==> config.mk <==
export PLATFORM = asap7
export DESIGN_NAME = mult_seq_controller
export DESIGN_NICKNAME = d
export VERILOG_FILES = /design/src/rtl/mult_seq_controller.sv
export SDC_FILE = /design/constraint.sdc
export NUM_CORES = 1
export LEC_CHECK = 0
export BUFFER_PORTS_ARGS = -buffer_cell BUFx2_ASAP7_75t_R
export CORE_ASPECT_RATIO = 0.75
export CORE_MARGIN = 1.5
export CORE_UTILIZATION = 38
export CORNER = BC
export CTS_BUF_LIST = BUFx8_ASAP7_75t_R
export DETAILED_ROUTE_END_ITERATION = 8
export MAX_ROUTING_LAYER = M5
export PLACE_DENSITY = 0.61
export RECOVER_POWER = 100
export SLEW_MARGIN = 5
export SYNTH_ARGS = -nofsm -noshare
export SYNTH_HDL_FRONTEND = slang
export SYNTH_SLANG_ARGS = --single-unit
==> constraint.sdc <==
# times in ps, capacitances in fF
create_clock -name clk -period 620 [get_ports clk]
set_input_delay 31 -clock clk [delete_from_list [all_inputs] [get_ports clk]]
set_output_delay 31 -clock clk [all_outputs]
set_load 1 [all_outputs]
==> src/rtl/mult_seq_controller.sv <==
// Sequential WIDTH x WIDTH unsigned multiplier built around one 4x4 array multiplier.
// Visits every nibble pair (j inner, i outer) and accumulates the shifted partial products.
module mult_seq_controller #(
    parameter int WIDTH = 8
) (
    input  logic                 clk,
    input  logic                 rst_n,
    input  logic                 in_valid,
    output logic                 in_ready,
    input  logic [WIDTH-1:0]     a,
    input  logic [WIDTH-1:0]     b,
    output logic                 out_valid,
    input  logic                 out_ready,
    output logic [2*WIDTH-1:0]   product,
    output logic                 busy
);

    localparam int NIB   = WIDTH / 4;
    localparam int IDX_W = (NIB > 1) ? $clog2(NIB) : 1;
    localparam logic [IDX_W-1:0] LAST_IDX = IDX_W'(NIB - 1);

    generate
        if (WIDTH < 4 || WIDTH > 16 || (WIDTH % 4) != 0) begin : g_bad_width
            $error("mult_seq_controller: WIDTH must be a multiple of 4 in 4..16");
        end
    endgenerate

    typedef enum logic [1:0] {
        S_IDLE = 2'd0,
        S_CALC = 2'd1,
        S_DONE = 2'd2
    } state_t;

    state_t               state_q, state_d;
    logic [WIDTH-1:0]     a_lat_q, a_lat_d;
    logic [WIDTH-1:0]     b_lat_q, b_lat_d;
    logic [2*WIDTH-1:0]   acc_q, acc_d;
    logic [2*WIDTH-1:0]   prod_q, prod_d;
    logic [IDX_W-1:0]     i_q, i_d;
    logic [IDX_W-1:0]     j_q, j_d;

    logic [3:0]           a_nib, b_nib;
    logic [7:0]           pp;
    logic [IDX_W:0]       sum_ij;
    logic [2*WIDTH-1:0]   pp_ext;
    logic [2*WIDTH-1:0]   pp_shift;
    logic [2*WIDTH-1:0]   acc_sum;

    // Combinational 4x4 array multiplier: AND rows summed with their bit weight.
    function automatic logic [7:0] mul4x4(input logic [3:0] x, input logic [3:0] y);
        logic [7:0] s;
        s = '0;
        for (int k = 0; k < 4; k++) begin
            if (y[k]) s = s + ({4'b0000, x} << k);
        end
        return s;
    endfunction

    always_comb begin
        a_nib = '0;
        b_nib = '0;
        for (int n = 0; n < NIB; n++) begin
            if (i_q == IDX_W'(n)) a_nib = a_lat_q[4*n +: 4];
            if (j_q == IDX_W'(n)) b_nib = b_lat_q[4*n +: 4];
        end
    end

    assign pp       = mul4x4(a_nib, b_nib);
    assign sum_ij   = {1'b0, i_q} + {1'b0, j_q};
    always_comb begin
        pp_ext      = '0;
        pp_ext[7:0] = pp;
    end
    assign pp_shift = pp_ext << {sum_ij, 2'b00};
    assign acc_sum  = acc_q + pp_shift;

    always_comb begin
        state_d = state_q;
        a_lat_d = a_lat_q;
        b_lat_d = b_lat_q;
        acc_d   = acc_q;
        prod_d  = prod_q;
        i_d     = i_q;
        j_d     = j_q;
        case (state_q)
            S_IDLE: begin
                if (in_valid) begin
                    a_lat_d = a;
                    b_lat_d = b;
                    acc_d   = '0;
                    i_d     = '0;
                    j_d     = '0;
                    state_d = S_CALC;
                end
            end
            S_CALC: begin
                acc_d = acc_sum;
                if (i_q == LAST_IDX && j_q == LAST_IDX) begin
                    // product only updates here, so it never shows a partial sum
                    prod_d  = acc_sum;
                    state_d = S_DONE;
                end else if (j_q == LAST_IDX) begin
                    j_d = '0;
                    i_d = i_q + 1'b1;
                end else begin
                    j_d = j_q + 1'b1;
                end
            end
            S_DONE: begin
                if (out_ready) state_d = S_IDLE;
            end
            default: state_d = S_IDLE;
        endcase
    end

    always_ff @(posedge clk or negedge rst_n) begin
        if (!rst_n) begin
            state_q <= S_IDLE;
            a_lat_q <= '0;
            b_lat_q <= '0;
            acc_q   <= '0;
            prod_q  <= '0;
            i_q     <= '0;
            j_q     <= '0;
        end else begin
            state_q <= state_d;
            a_lat_q <= a_lat_d;
            b_lat_q <= b_lat_d;
            acc_q   <= acc_d;
            prod_q  <= prod_d;
            i_q     <= i_d;
            j_q     <= j_d;
        end
    end

    assign in_ready  = (state_q == S_IDLE);
    assign out_valid = (state_q == S_DONE);
    assign busy      = (state_q == S_CALC) || (state_q == S_DONE);
    assign product   = prod_q;

endmodule

* Word level (Yosys, flattened, before mapping) *
Cells that the tools add are included.

word-level totals
  output and inout bits = 19
  flip-flop bits (word level) = 52

operators by class
  reductions and logical operators = 10
  $add $sub $neg = 7
  eq/ne operators = 7
  shift operators = 1
  muxes and demuxes = 19

operator list
  operator               count
  $pmux W16 S2           1
  $mux W8                3
  $add A16 B16 Y16       1
  $mux W16               1
  $shl A8 B4 Y16         1
  $mux W4                3
  $add A8 B5 Y8          1
  $add A8 B6 Y8          1
  $add A8 B7 Y8          1
  $ne A2 B2 Y1 const B   4
  $mux W2                3
  $pmux W2 S3            1
  $reduce_and A2 Y1      3
  $reduce_and A3 Y1      2
  $mux W1                5
  $pmux W1 S2            2
  $reduce_and A4 Y1      1
  $add A1 B1 Y1 const B  2
  $add A1 B1 Y2          1
  $eq A2 B1 Y1 const B   1
  $eq A2 B2 Y1 const B   1
  $logic_not A2 Y1       1
  $ne A2 B1 Y1 const B   1
  $reduce_bool A2 Y1     1
  other kinds (2)        2

* Longest topological paths before layout *
Gate-level depths: netlist (run 1).

  depth after elaboration = 11
  depth in mapped cells = 26
  gate-level depth less buffers = 25

* Least setup slack after synthesis (run 1) *
OpenSTA, ideal clock, no wires.

  kind = register to register
  start = register i_q
  end = register prod_q[15] (netlist: product[15])
  period minus slack after synthesis = 603.6 ps
  arrival time = 588.9 ps
  setup slack = 16.4 ps
  cell stages (with the launch flop) = 27
  buffers on the path = 2
  setup time = 14.7 ps
  cell sequence = DFFASRHQNx1 > BUFx6f > AND2x2 > AOI21x1 > BUFx3 > AND4x1 > AOI221x1 > AND2x2 > FAx1 > INVx1 > AND2x2 > AO31x2 > OR2x2 > FAx1 > OR2x2 > AND4x1 > AO21x1 > FAx1 > INVx1 > OA211x2 > AOI211x1 > MAJx2 > MAJx2 > OA31x2 > AOI21x1 > OA211x2 > AO211x2

between the ends
  cells in the longest elaborated chain, start to end = 10
  elaborated cells between the ends (all ways) = 13
  those cells by class = add/sub (5); shift (1); mux (5); reduce/logical (2)

RTL lines
  item                      RTL line  source
  start: declaration        39        logic [IDX_W-1:0] i_q, i_d;
  start signal: assignment  131       i_q <= i_d;
  $mux W4                   63        if (i_q == IDX_W'(n)) a_nib = a_lat_q[4*n +: 4];
  $mux W4                   54        if (y[k]) s = s + ({4'b0000, x} << k);
  $add A8 B5 Y8             54
  $mux W8                   54
  $add A8 B6 Y8             54
  $mux W8                   54
  $add A8 B7 Y8             54
  $mux W8                   54
  $shl A8 B4 Y16            74        assign pp_shift = pp_ext << {sum_ij, 2'b00};
  $add A16 B16 Y16          75        assign acc_sum = acc_q + pp_shift;
  end signal: assignment    130       prod_q <= prod_d;
  end: declaration          38        logic [2*WIDTH-1:0] prod_q, prod_d;

Parallel ways exist; a longest one is shown, timed or not.
A chain may end at the register's enable or synchronous reset.

* Final worst setup path (run 1) *
  start = register j_q
  end = register prod_q[15] (netlist: product[15])

between the ends
  cells in the longest elaborated chain, start to end = 10
  elaborated cells between the ends (all ways) = 13
  those cells by class = add/sub (5); shift (1); mux (5); reduce/logical (2)

RTL lines
  item                      RTL line  source
  start: declaration        40        logic [IDX_W-1:0] j_q, j_d;
  start signal: assignment  132       j_q <= j_d;
  $mux W4                   64        if (j_q == IDX_W'(n)) b_nib = b_lat_q[4*n +: 4];
  $mux W4                   54
  $add A8 B5 Y8             54
  $mux W8                   54
  $add A8 B6 Y8             54
  $mux W8                   54
  $add A8 B7 Y8             54
  $mux W8                   54
  $shl A8 B4 Y16            74
  $add A16 B16 Y16          75

Parallel ways exist; a longest one is shown, timed or not.

==> results of run 1 <==
## final timing paths
check	startpoint	end	slack [ps]
worst min register to register	product[8]$_DFFE_PN0P_	product[8]$_DFFE_PN0P_	39
worst max-delay path	j_q$_DFFE_PN0P_	product[15]$_DFFE_PN0P_	19
worst max register to register	j_q$_DFFE_PN0P_	product[15]$_DFFE_PN0P_	19
min in group asynchronous	rst_n	product[10]$_DFFE_PN0P_	17
worst min-delay path	a[4]	a_lat_q[4]$_DFFE_PN0P_	2
max in group asynchronous	rst_n	b_lat_q[7]$_DFFE_PN0P_	548
## layer usage
metal,share of wire,up-vias,global-route usage
M7,0,-,-
M2,0.42,2777,0.180
M4,0.099,27,0.0156
M5,0.023,0,0.0159
M1,-,1845,-
M6,0,0,-
M3,0.45,341,0.118
## stage by stage
step,cells,util
4_1_cts,650,0.435
5_1_grt,666,0.443
6_report,666,0.443
3_5_place_dp,641,0.428
3_3_place_gp,641,0.428
2_1_floorplan,534,-
## critical path: stages (launching register included)
cell and delay, ps:
DFFASRHQNx1 54, AND2x2 24, AOI21x1 26, AND4x1 31, AOI221x1 15, AND2x2 21, FAx1 36, BUFx3 21
INVx2 7, AND2x4 14, AO31x2 19, OR2x2 17, FAx1 35, OR2x2 22, AND4x1 22, AO21x1 16
FAx1 14, INVx1 21, OA211x2 25, AOI211x1 10, MAJx2 29, MAJx2 23, OA31x2 23, AOI21x1 15
OA211x2 25, AO211x2 17
## placed cells by master (no fill, tap or decap), drive strengths merged, types with 6 or more instances in the layout
cell / Yosys / routed
TIEHI: 1 / 52
OAI22: 11 / 11
OR4: 6 / 6
OR3: 22 / 22
OAI21: 9 / 9
AO21: 36 / 36
DFFASRHQN: 52 / 52
OA211: 12 / 12
INV: 43 / 46
AO221: 10 / 10
AO32: 6 / 6
XNOR2: 16 / 16
OA21: 22 / 22
AND3: 24 / 24
FA: 9 / 9
NAND2: 27 / 27
AND2: 36 / 36
OR2: 12 / 12
BUF: 30 / 77
AO31: 6 / 6
AOI21: 15 / 15
MAJ: 6 / 6
AND4: 8 / 8
NOR2: 25 / 25
## state kept, by name, summed over array words and instances, names as in the netlist
register / flops
b_lat_q: 8
acc_q: 16
j_q: 1
product: 16
a_lat_q: 8
state_q: 2
i_q: 1
## repair_timing
action                                  CTS  global route
hold endpoints to repair                  1             2
setup buffers                             0            14
hold buffers                              1             2
endpoints found under the setup margin    0            13
resized for setup                         0             3
## cell families (layout without fill, tap and decap cells)
family          after synthesis  after routing
compound gates              148            148
xor+xnor                     21             21
fa+ha+maj                    15             15
buf+inv                      73            123
flops                        52             52
other cells                   1             52
simple gates                173            173
## cell type report
class / count / area [sq um] / area share
Clock buffer: 5 / 0.875 / 0.0118
Clock inverter: 3 / 0.219 / 0.00296
Inverter: 43 / 1.98 / 0.0268
Multi-Input combinational cell: 357 / 40.8 / 0.552
Sequential cell: 52 / 19.7 / 0.267
Tap cell: 82 / 2.39 / 0.0323
Tie cell: 52 / 2.27 / 0.0308
Timing Repair Buffer: 72 / 5.64 / 0.0763
==> Flow_metrics.wiki, run 1 <==
{| class="wikitable"
! Metric !! Value
|-
| Status || completed
|-
| Count of buffers inserted at the top-level ports || 38
|-
| Depth of the worst hold-timing path || 2
|-
| Site Rows || 41
|-
| Number of top-level pins || 39
|-
| Number of pins exceeding their max-slew limit in the final report || 0
|-
| Unique cell type count in the Yosys netlist || 45
|-
| Sequential area share after synthesis || 0.304
|-
| RSZ-0062 raised after global routing || false
|-
| Fin. Hold Viols || 0
|-
| Ratio of routed vias to standard cells || 7.49
|-
| Die outline width || 18.1 um
|-
| Core box area || 167 sq um
|-
| Average wire per standard cell || 2.18 um
|-
| Count of fill cells added during filler insertion || 829
|-
| Proportion of register bits with asynchronous set or reset after synthesis || 1.00
|-
| Pre-CTS setup slack || 11.2 ps
|-
| Area growth syn-to-layout || 13.9%
|-
| Commonest cells in the netlist || 52 x DFFASRHQNx1, 39 x INVx1, 36 x AO21x1, 35 x AND2x2, 27 x NAND2x1
|-
| Startpoint kind of the worst setup timing path || flip-flop
|-
| Peak fanout along the critical path || 7
|-
| Number of routed nets with antenna violations || 0
|-
| Pin count of the biggest net entering global routing || 53
|-
| Shortest period the worst path allows || 601 ps
|-
| M2 WL || 616 um
|-
| Data arrival time of the critical path || 626 ps
|-
| Simple logic cell fraction of the synthesized area || 0.248
|-
| Clock tree from TritonCTS || built
|-
| Slew margin rel. || 0.273
|-
| Routed length on M4 || 143 um
|-
| Slew at the pin closest to its max-slew limit || 233 ps
|-
| Final total negative setup slack || 0 ps
|-
| Largest area contributor in the netlist || DFFASRHQNx1
|-
| Final setup margin || 19.3 ps
|-
| Clock edge transition at the registers on the reported setup and hold paths || 17 ps
|-
| Netlist area before placement || 64.9 sq um
|-
| Detailed-routed wire length on M3 || 656 um
|-
| Fraction of layout cells with a size suffix above 1 || 0.361
|-
| Top-area cell type share of the netlist area || 0.304
|-
| Length of the first detailed-routing pass in iterations || 4
|-
| Maximum clock rate || 1660 MHz
|-
| Starting density of the core || 0.389
|-
| RD Place Congestion || 0.670
|-
| Final routed DRC violation total || 0
|-
| Nets || 612
|-
| Area fraction in compound gates after synthesis || 0.287
|-
| Final wirelength || 1.45 mm
|-
| Setup-violating endpoint count in the final report || 0
|-
| Sinks on Clock Net || 52
|-
| CTS buffer count || 5
|-
| Count leader, synth || DFFASRHQNx1
|-
| CTS Buffer Depth || 2
|-
| Classification of the worst setup path || flip-flop to flip-flop
|-
| Number of register bits inferred by synthesis || 52
|-
| Classification of the worst-slack hold path || primary input to flip-flop
|-
| Global-route usage over all layers || 0.0875
|-
| Final Cycle Share || 0.969
|-
| Height of the die || 14.3 um
|-
| Number of warnings issued by yosys || 1
|-
| Die Outline Area || 259 sq um
|-
| First-pass GRT wire length || 2.29 mm
|-
| Data required, critical path || 646 ps
|-
| Avg Synthesized Cell Area || 0.134 sq um
|-
| CTS root buf || BUFx8
|-
| Dominant combinational cell family by area after synthesis || compound AO/OA/AOI/OAI gates
|-
| Xor and xnor area share after synthesis || 0.0521
|-
| Worst r2r path cells || 25
|-
| Insertion delay to the later sink of the worst-skew pair || 40 ps
|-
| Gate count of the mapped netlist || 483
|-
| Vias in the first global route || 4414
|-
| Design area || 73.9 sq um
|-
| Synth Flop Type || DFFASRHQNx1
|-
| Antenna Diode Count || 0
|-
| Hold Slack || 2.08 ps
|-
| Adder-cell share of the synthesized area || 0.0404
|-
| Placed Instance Area || 71.3 sq um
|-
| Critical Path Sink Type || flip-flop
|-
| H-tree levels || 2
|-
| Area contributors post-synth || DFFASRHQNx1 30%, AO21x1 4.9%, AND2x2 4.7%
|-
| Detailed placement HPWL || 1.11 mm
|-
| Vias || 4990
|-
| Final global-route overflow total || 0
|-
| Post-Route Skew || 3.54 ps
|-
| Max cap viols || 0
|-
| Count of routing violations after the opening detailed-route iteration || 183
|}
Power of run 1 is not shown: default switching activity piles up to over one toggle a cycle in this logic, so the estimate is an artifact.
==> inputs of run 2 (changes only) <==
Settings changed: MAX_ROUTING_LAYER M5 to unset.
==> Flow_metrics.wiki, run 2 (synthesized netlist as in run 1, its figures left out) <==
{| class="wikitable"
! Metric !! Value
|-
| Status || completed
|-
| Length of the first detailed-routing pass in iterations || 4
|-
| Sinks on Clock Net || 52
|-
| Peak fanout along the critical path || 6
|-
| Number of top-level pins || 39
|-
| Hold Slack || 2.02 ps
|-
| Cell Count Post-Placement || 641
|-
| Fin. Hold Viols || 0
|-
| Area growth syn-to-layout || 13.6%
|-
| Insertion delay to the later sink of the worst-skew pair || 40 ps
|-
| Height of the die || 14.3 um
|-
| Core box area || 167 sq um
|-
| Routed length on M4 || 160 um
|-
| Footprint of the flip-flops and latches || 19.7 sq um
|-
| Combined area of the multi-input logic cells || 40.8 sq um
|-
| CTS Buffer Depth || 2
|-
| Data required, critical path || 646 ps
|-
| Count of buffers inserted at the top-level ports || 38
|-
| Critical Path Sink Type || flip-flop
|-
| Starting density of the core || 0.389
|-
| Nets || 609
|-
| Pin count of the biggest net entering global routing || 53
|-
| Placed Instance Area || 71.3 sq um
|-
| RD Place Congestion || 0.608
|-
| Detailed placement HPWL || 1.11 mm
|-
| Startpoint kind of the worst setup timing path || flip-flop
|-
| CTS buffer count || 5
|-
| Site Rows || 41
|-
| Classification of the worst-slack hold path || primary input to flip-flop
|-
| H-tree levels || 2
|-
| Max cap viols || 0
|-
| Vias || 5076
|-
| Detailed-routed wire length on M3 || 656 um
|-
| Shortest period the worst path allows || 601 ps
|-
| Clock tree from TritonCTS || built
|-
| Fraction of layout cells with a size suffix above 1 || 0.360
|-
| Number of pins exceeding their max-slew limit in the final report || 0
|-
| Design area || 73.7 sq um
|-
| Final wirelength || 1.45 mm
|-
| Antenna Diode Count || 0
|-
| Number of routed nets with antenna violations || 0
|-
| Data arrival time of the critical path || 627 ps
|-
| Clock edge transition at the registers on the reported setup and hold paths || 17 ps
|-
| Die Outline Area || 259 sq um
|-
| M2 WL || 601 um
|-
| First-pass GRT wire length || 2.28 mm
|-
| Average wire per standard cell || 2.19 um
|-
| Post-Route Skew || 3.58 ps
|-
| Count of routing violations after the opening detailed-route iteration || 118
|-
| CTS root buf || BUFx8
|-
| Slew margin rel. || 0.266
|-
| Final global-route overflow total || 0
|-
| Setup-violating endpoint count in the final report || 0
|-
| Maximum clock rate || 1670 MHz
|-
| Global-route usage over all layers || 0.0670
|-
| Ratio of routed vias to standard cells || 7.66
|-
| Final routed DRC violation total || 0
|-
| Post-Layout Cell Count || 663
|-
| Commonest cells after routing, fill and taps aside || 52 x DFFASRHQNx1, 52 x TIEHIx1, 41 x BUFx2
|-
| Final Cycle Share || 0.969
|-
| Final core utilization || 0.442
|-
| Slew at the pin closest to its max-slew limit || 235 ps
|-
| Classification of the worst setup path || flip-flop to flip-flop
|-
| Vias in the first global route || 4427
|-
| Die outline width || 18.1 um
|-
| Count of fill cells added during filler insertion || 839
|}
[run 2: layer usage]
metal  vias to the layer above  GRT usage  part of all wire
M7                           -          0                 0
M6                           0          0                 0
M5                           2     0.0156             0.023
M4                          32     0.0191              0.11
M3                         338      0.120              0.45
M2                        2864      0.174              0.41
M1                        1840          -                 -
[run 2: critical path, stage by stage (launching register included)]
cell and delay, ps:
DFFASRHQNx1 57, AND2x2 23, AOI21x1 16, INVx2 12, OR4x1 27, AND4x1 16, AND2x2 19, FAx1 35
BUFx3 21, INVx2 7, AND2x4 14, AO31x2 19, OR2x2 17, FAx1 35, OR2x2 24, AND4x1 22
AO21x1 16, FAx1 14, INVx1 22, OA211x2 25, AOI211x1 10, MAJx2 29, MAJx2 23, OA31x2 23
AOI21x1 14, OA211x2 25, AO211x2 17
[run 2: repair_timing]
item / CTS / global route
setup buffers: 0 / 11
hold buffers: 1 / 2
setup endpoints to repair: 0 / 13
endpoints found under the hold margin: 1 / 2
resized for setup: 0 / 4
[run 2: path summary, 6_finish.rpt]
kind | to | slack, ps | start | cells after the start
max | product[15]$_DFFE_PN0P_ | 19 | i_q$_DFFE_PN0P_ | 26
min | a_lat_q[2]$_DFFE_PN0P_ | 2 | a[2] | 2
max reg2reg | product[15]$_DFFE_PN0P_ | 19 | i_q$_DFFE_PN0P_ | 26
min reg2reg | product[8]$_DFFE_PN0P_ | 39 | product[8]$_DFFE_PN0P_ | 1
max in group asynchronous | b_lat_q[7]$_DFFE_PN0P_ | 552 | rst_n | 1
min in group asynchronous | product[10]$_DFFE_PN0P_ | 18 | rst_n | 1
[run 2: area by class of cell]
| class | count | share of cell area |
|---|---|---|
| inverter | 43 | 0.0269 |
| timing repair buffer | 69 | 0.0738 |
| tie | 52 | 0.0308 |
| sequential | 52 | 0.267 |
| clock buffer | 5 | 0.0119 |
| tap | 82 | 0.0324 |
| multi-input combinational | 357 | 0.554 |
| clock inverter | 3 | 0.00297 |
[run 2: stage by stage]
step	setup TNS, ps	setup WS (ps)
final	0	19.4
after global routing	-0.395	-0.395
after CTS	0	7.47
after detailed placement	0	12.2
after global placement	0	15.5
after floorplan	0	16.4
Power of run 2 is left out for the same reason.
==> inputs of run 3 (changes only) <==
Settings changed: PLACE_DENSITY 0.61 to 0.59.
Clock period 620 ps to 740 ps, I/O delays scaled along.
==> Flow_metrics.wiki, run 3 (synthesized netlist as in run 1, its figures left out) <==
{| class="wikitable"
! Metric !! Value
|-
| Die Outline Area || 259 sq um
|-
| Length of the first detailed-routing pass in iterations || 4
|-
| Fin. Hold Viols || 0
|-
| Sinks on Clock Net || 52
|-
| Maximum clock rate || 1430 MHz
|-
| Clock tree from TritonCTS || built
|-
| CTS buffer count || 5
|-
| Post-CTS repair timing setup buffer count || 0
|-
| Final total negative setup slack || 0 ps
|-
| Classification of the worst setup path || flip-flop to flip-flop
|-
| Pre-CTS setup slack || 51.3 ps
|-
| Detailed-routed wire length on M3 || 635 um
|-
| RD Place Congestion || 0.573
|-
| First-pass GRT wire length || 2.27 mm
|-
| Ratio of routed vias to standard cells || 7.61
|-
| Critical Path Sink Type || flip-flop
|-
| Vias || 4823
|-
| Global-route usage over all layers || 0.0667
|-
| Data required, critical path || 777 ps
|-
| Number of pins exceeding their max-slew limit in the final report || 0
|-
| Worst Path Buf+Inv || 4
|-
| Data arrival time of the critical path || 737 ps
|-
| Height of the die || 14.3 um
|-
| CTS Buffer Depth || 2
|-
| Slowest cell on the critical path || DFFASRHQNx1
|-
| Number of routed nets with antenna violations || 0
|-
| Series of cell instances along the critical path || INVx2, AOI21x1, INVx2, AND4x1, AOI221x1, AND2x2, FAx1, INVx1, FAx1, NAND2x1, OA21x2, FAx1, OR2x2, AND4x1, AO21x1, FAx1, INVx1, FAx1, MAJx2, OA22x2, AO32x1, AO22x1, OR5x1, AND3x2
|-
| Nets || 580
|-
| Slew margin rel. || 0.286
|-
| Classification of the worst-slack hold path || primary input to flip-flop
|-
| Count of routing violations after the opening detailed-route iteration || 139
|-
| Shortest period the worst path allows || 701 ps
|-
| Core box area || 167 sq um
|-
| Final global-route overflow total || 0
|-
| Post-Route Skew || 3.63 ps
|-
| Hold Slack || 7.43 ps
|-
| Area growth syn-to-layout || 9.50%
|-
| Average wire per standard cell || 2.25 um
|-
| Peak fanout along the critical path || 12
|-
| Final wirelength || 1.43 mm
|-
| Die outline width || 18.1 um
|-
| Max cap viols || 0
|-
| Top Layer Used || M5
|-
| Vias in the first global route || 4417
|-
| Number of top-level pins || 39
|-
| Commonest cells after routing, fill and taps aside || 52 x DFFASRHQNx1, 52 x TIEHIx1, 40 x INVx1, 40 x BUFx2, 36 x AO21x1
|-
| Site Rows || 41
|-
| Insertion delay to the later sink of the worst-skew pair || 40 ps
|-
| CTS root buf || BUFx8
|-
| M2 WL || 606 um
|-
| Count of fill cells added during filler insertion || 823
|-
| Routed length on M4 || 155 um
|-
| Count of buffers inserted at the top-level ports || 38
|-
| Final routed DRC violation total || 0
|-
| Setup-violating endpoint count in the final report || 0
|-
| Final Cycle Share || 0.947
|-
| Starting density of the core || 0.389
|-
| Slew at the pin closest to its max-slew limit || 228 ps
|-
| Final setup margin || 39.5 ps
|-
| CP dominant cell by count || FAx1
|-
| Detailed placement HPWL || 1.09 mm
|-
| H-tree levels || 2
|-
| CP top delay family || adder cells
|-
| Fraction of layout cells with a size suffix above 1 || 0.319
|-
| Antenna Diode Count || 0
|-
| Startpoint kind of the worst setup timing path || flip-flop
|-
| Pin count of the biggest net entering global routing || 53
|-
| Status || completed
|-
| Clock edge transition at the registers on the reported setup and hold paths || 18 ps
|-
| Slowest cell delay on critical path || 74 ps
|-
| RSZ-0062 raised after global routing || false
|}
run 3: layer usage:
| layer | global-route usage | vias up |
|---|---|---|
| M2 | 0.173 | 2705 |
| M3 | 0.116 | 306 |
| M1 | - | 1781 |
| M6 | 0 | 0 |
| M5 | 0.0137 | 0 |
| M7 | 0 | - |
| M4 | 0.0257 | 31 |
run 3: final cells by class:
class | instances | area [sq um] | area share
flip-flops and latches | 52 | 19.7 | 0.277
repair buffers | 40 | 2.92 | 0.0410
multi-input cells | 357 | 40.7 | 0.573
well taps | 82 | 2.39 | 0.0336
clock inverters | 3 | 0.233 | 0.00328
clock buffers | 5 | 0.875 | 0.0123
tie cells | 52 | 2.27 | 0.0320
inverters | 43 | 1.97 | 0.0277
run 3: timing repair:
action | 4_1_cts | 5_1_grt
endpoints found under the hold margin | 0 | 1
hold buffers | 0 | 1
resized for setup | 0 | 0
endpoints found under the setup margin | 0 | 0
run 3: worst paths after layout:
kind,from,to,slack (ps),cells past startpoint
max,i_q$_DFFE_PN0P_,product[14]$_DFFE_PN0P_,39,24
min,a[3],a_lat_q[3]$_DFFE_PN0P_,7,2
max reg2reg,i_q$_DFFE_PN0P_,product[14]$_DFFE_PN0P_,39,24
min reg2reg,acc_q[4]$_DFFE_PN0P_,acc_q[4]$_DFFE_PN0P_,39,1
max in group asynchronous,rst_n,acc_q[7]$_DFFE_PN0P_,677,1
min in group asynchronous,rst_n,product[3]$_DFFE_PN0P_,31,1
run 3: through the flow:
| step | instance area [sq um] | utilization | std cells |
|---|---|---|---|
| after floorplan | 67.1 | - | 534 |
| after global placement | 69.9 | 0.419 | 625 |
| after detailed placement | 69.9 | 0.419 | 625 |
| after CTS | 71.0 | 0.426 | 633 |
| after global routing | 71.1 | 0.426 | 634 |
| final | 71.1 | 0.426 | 634 |
Power of run 3 is left out for the same reason.
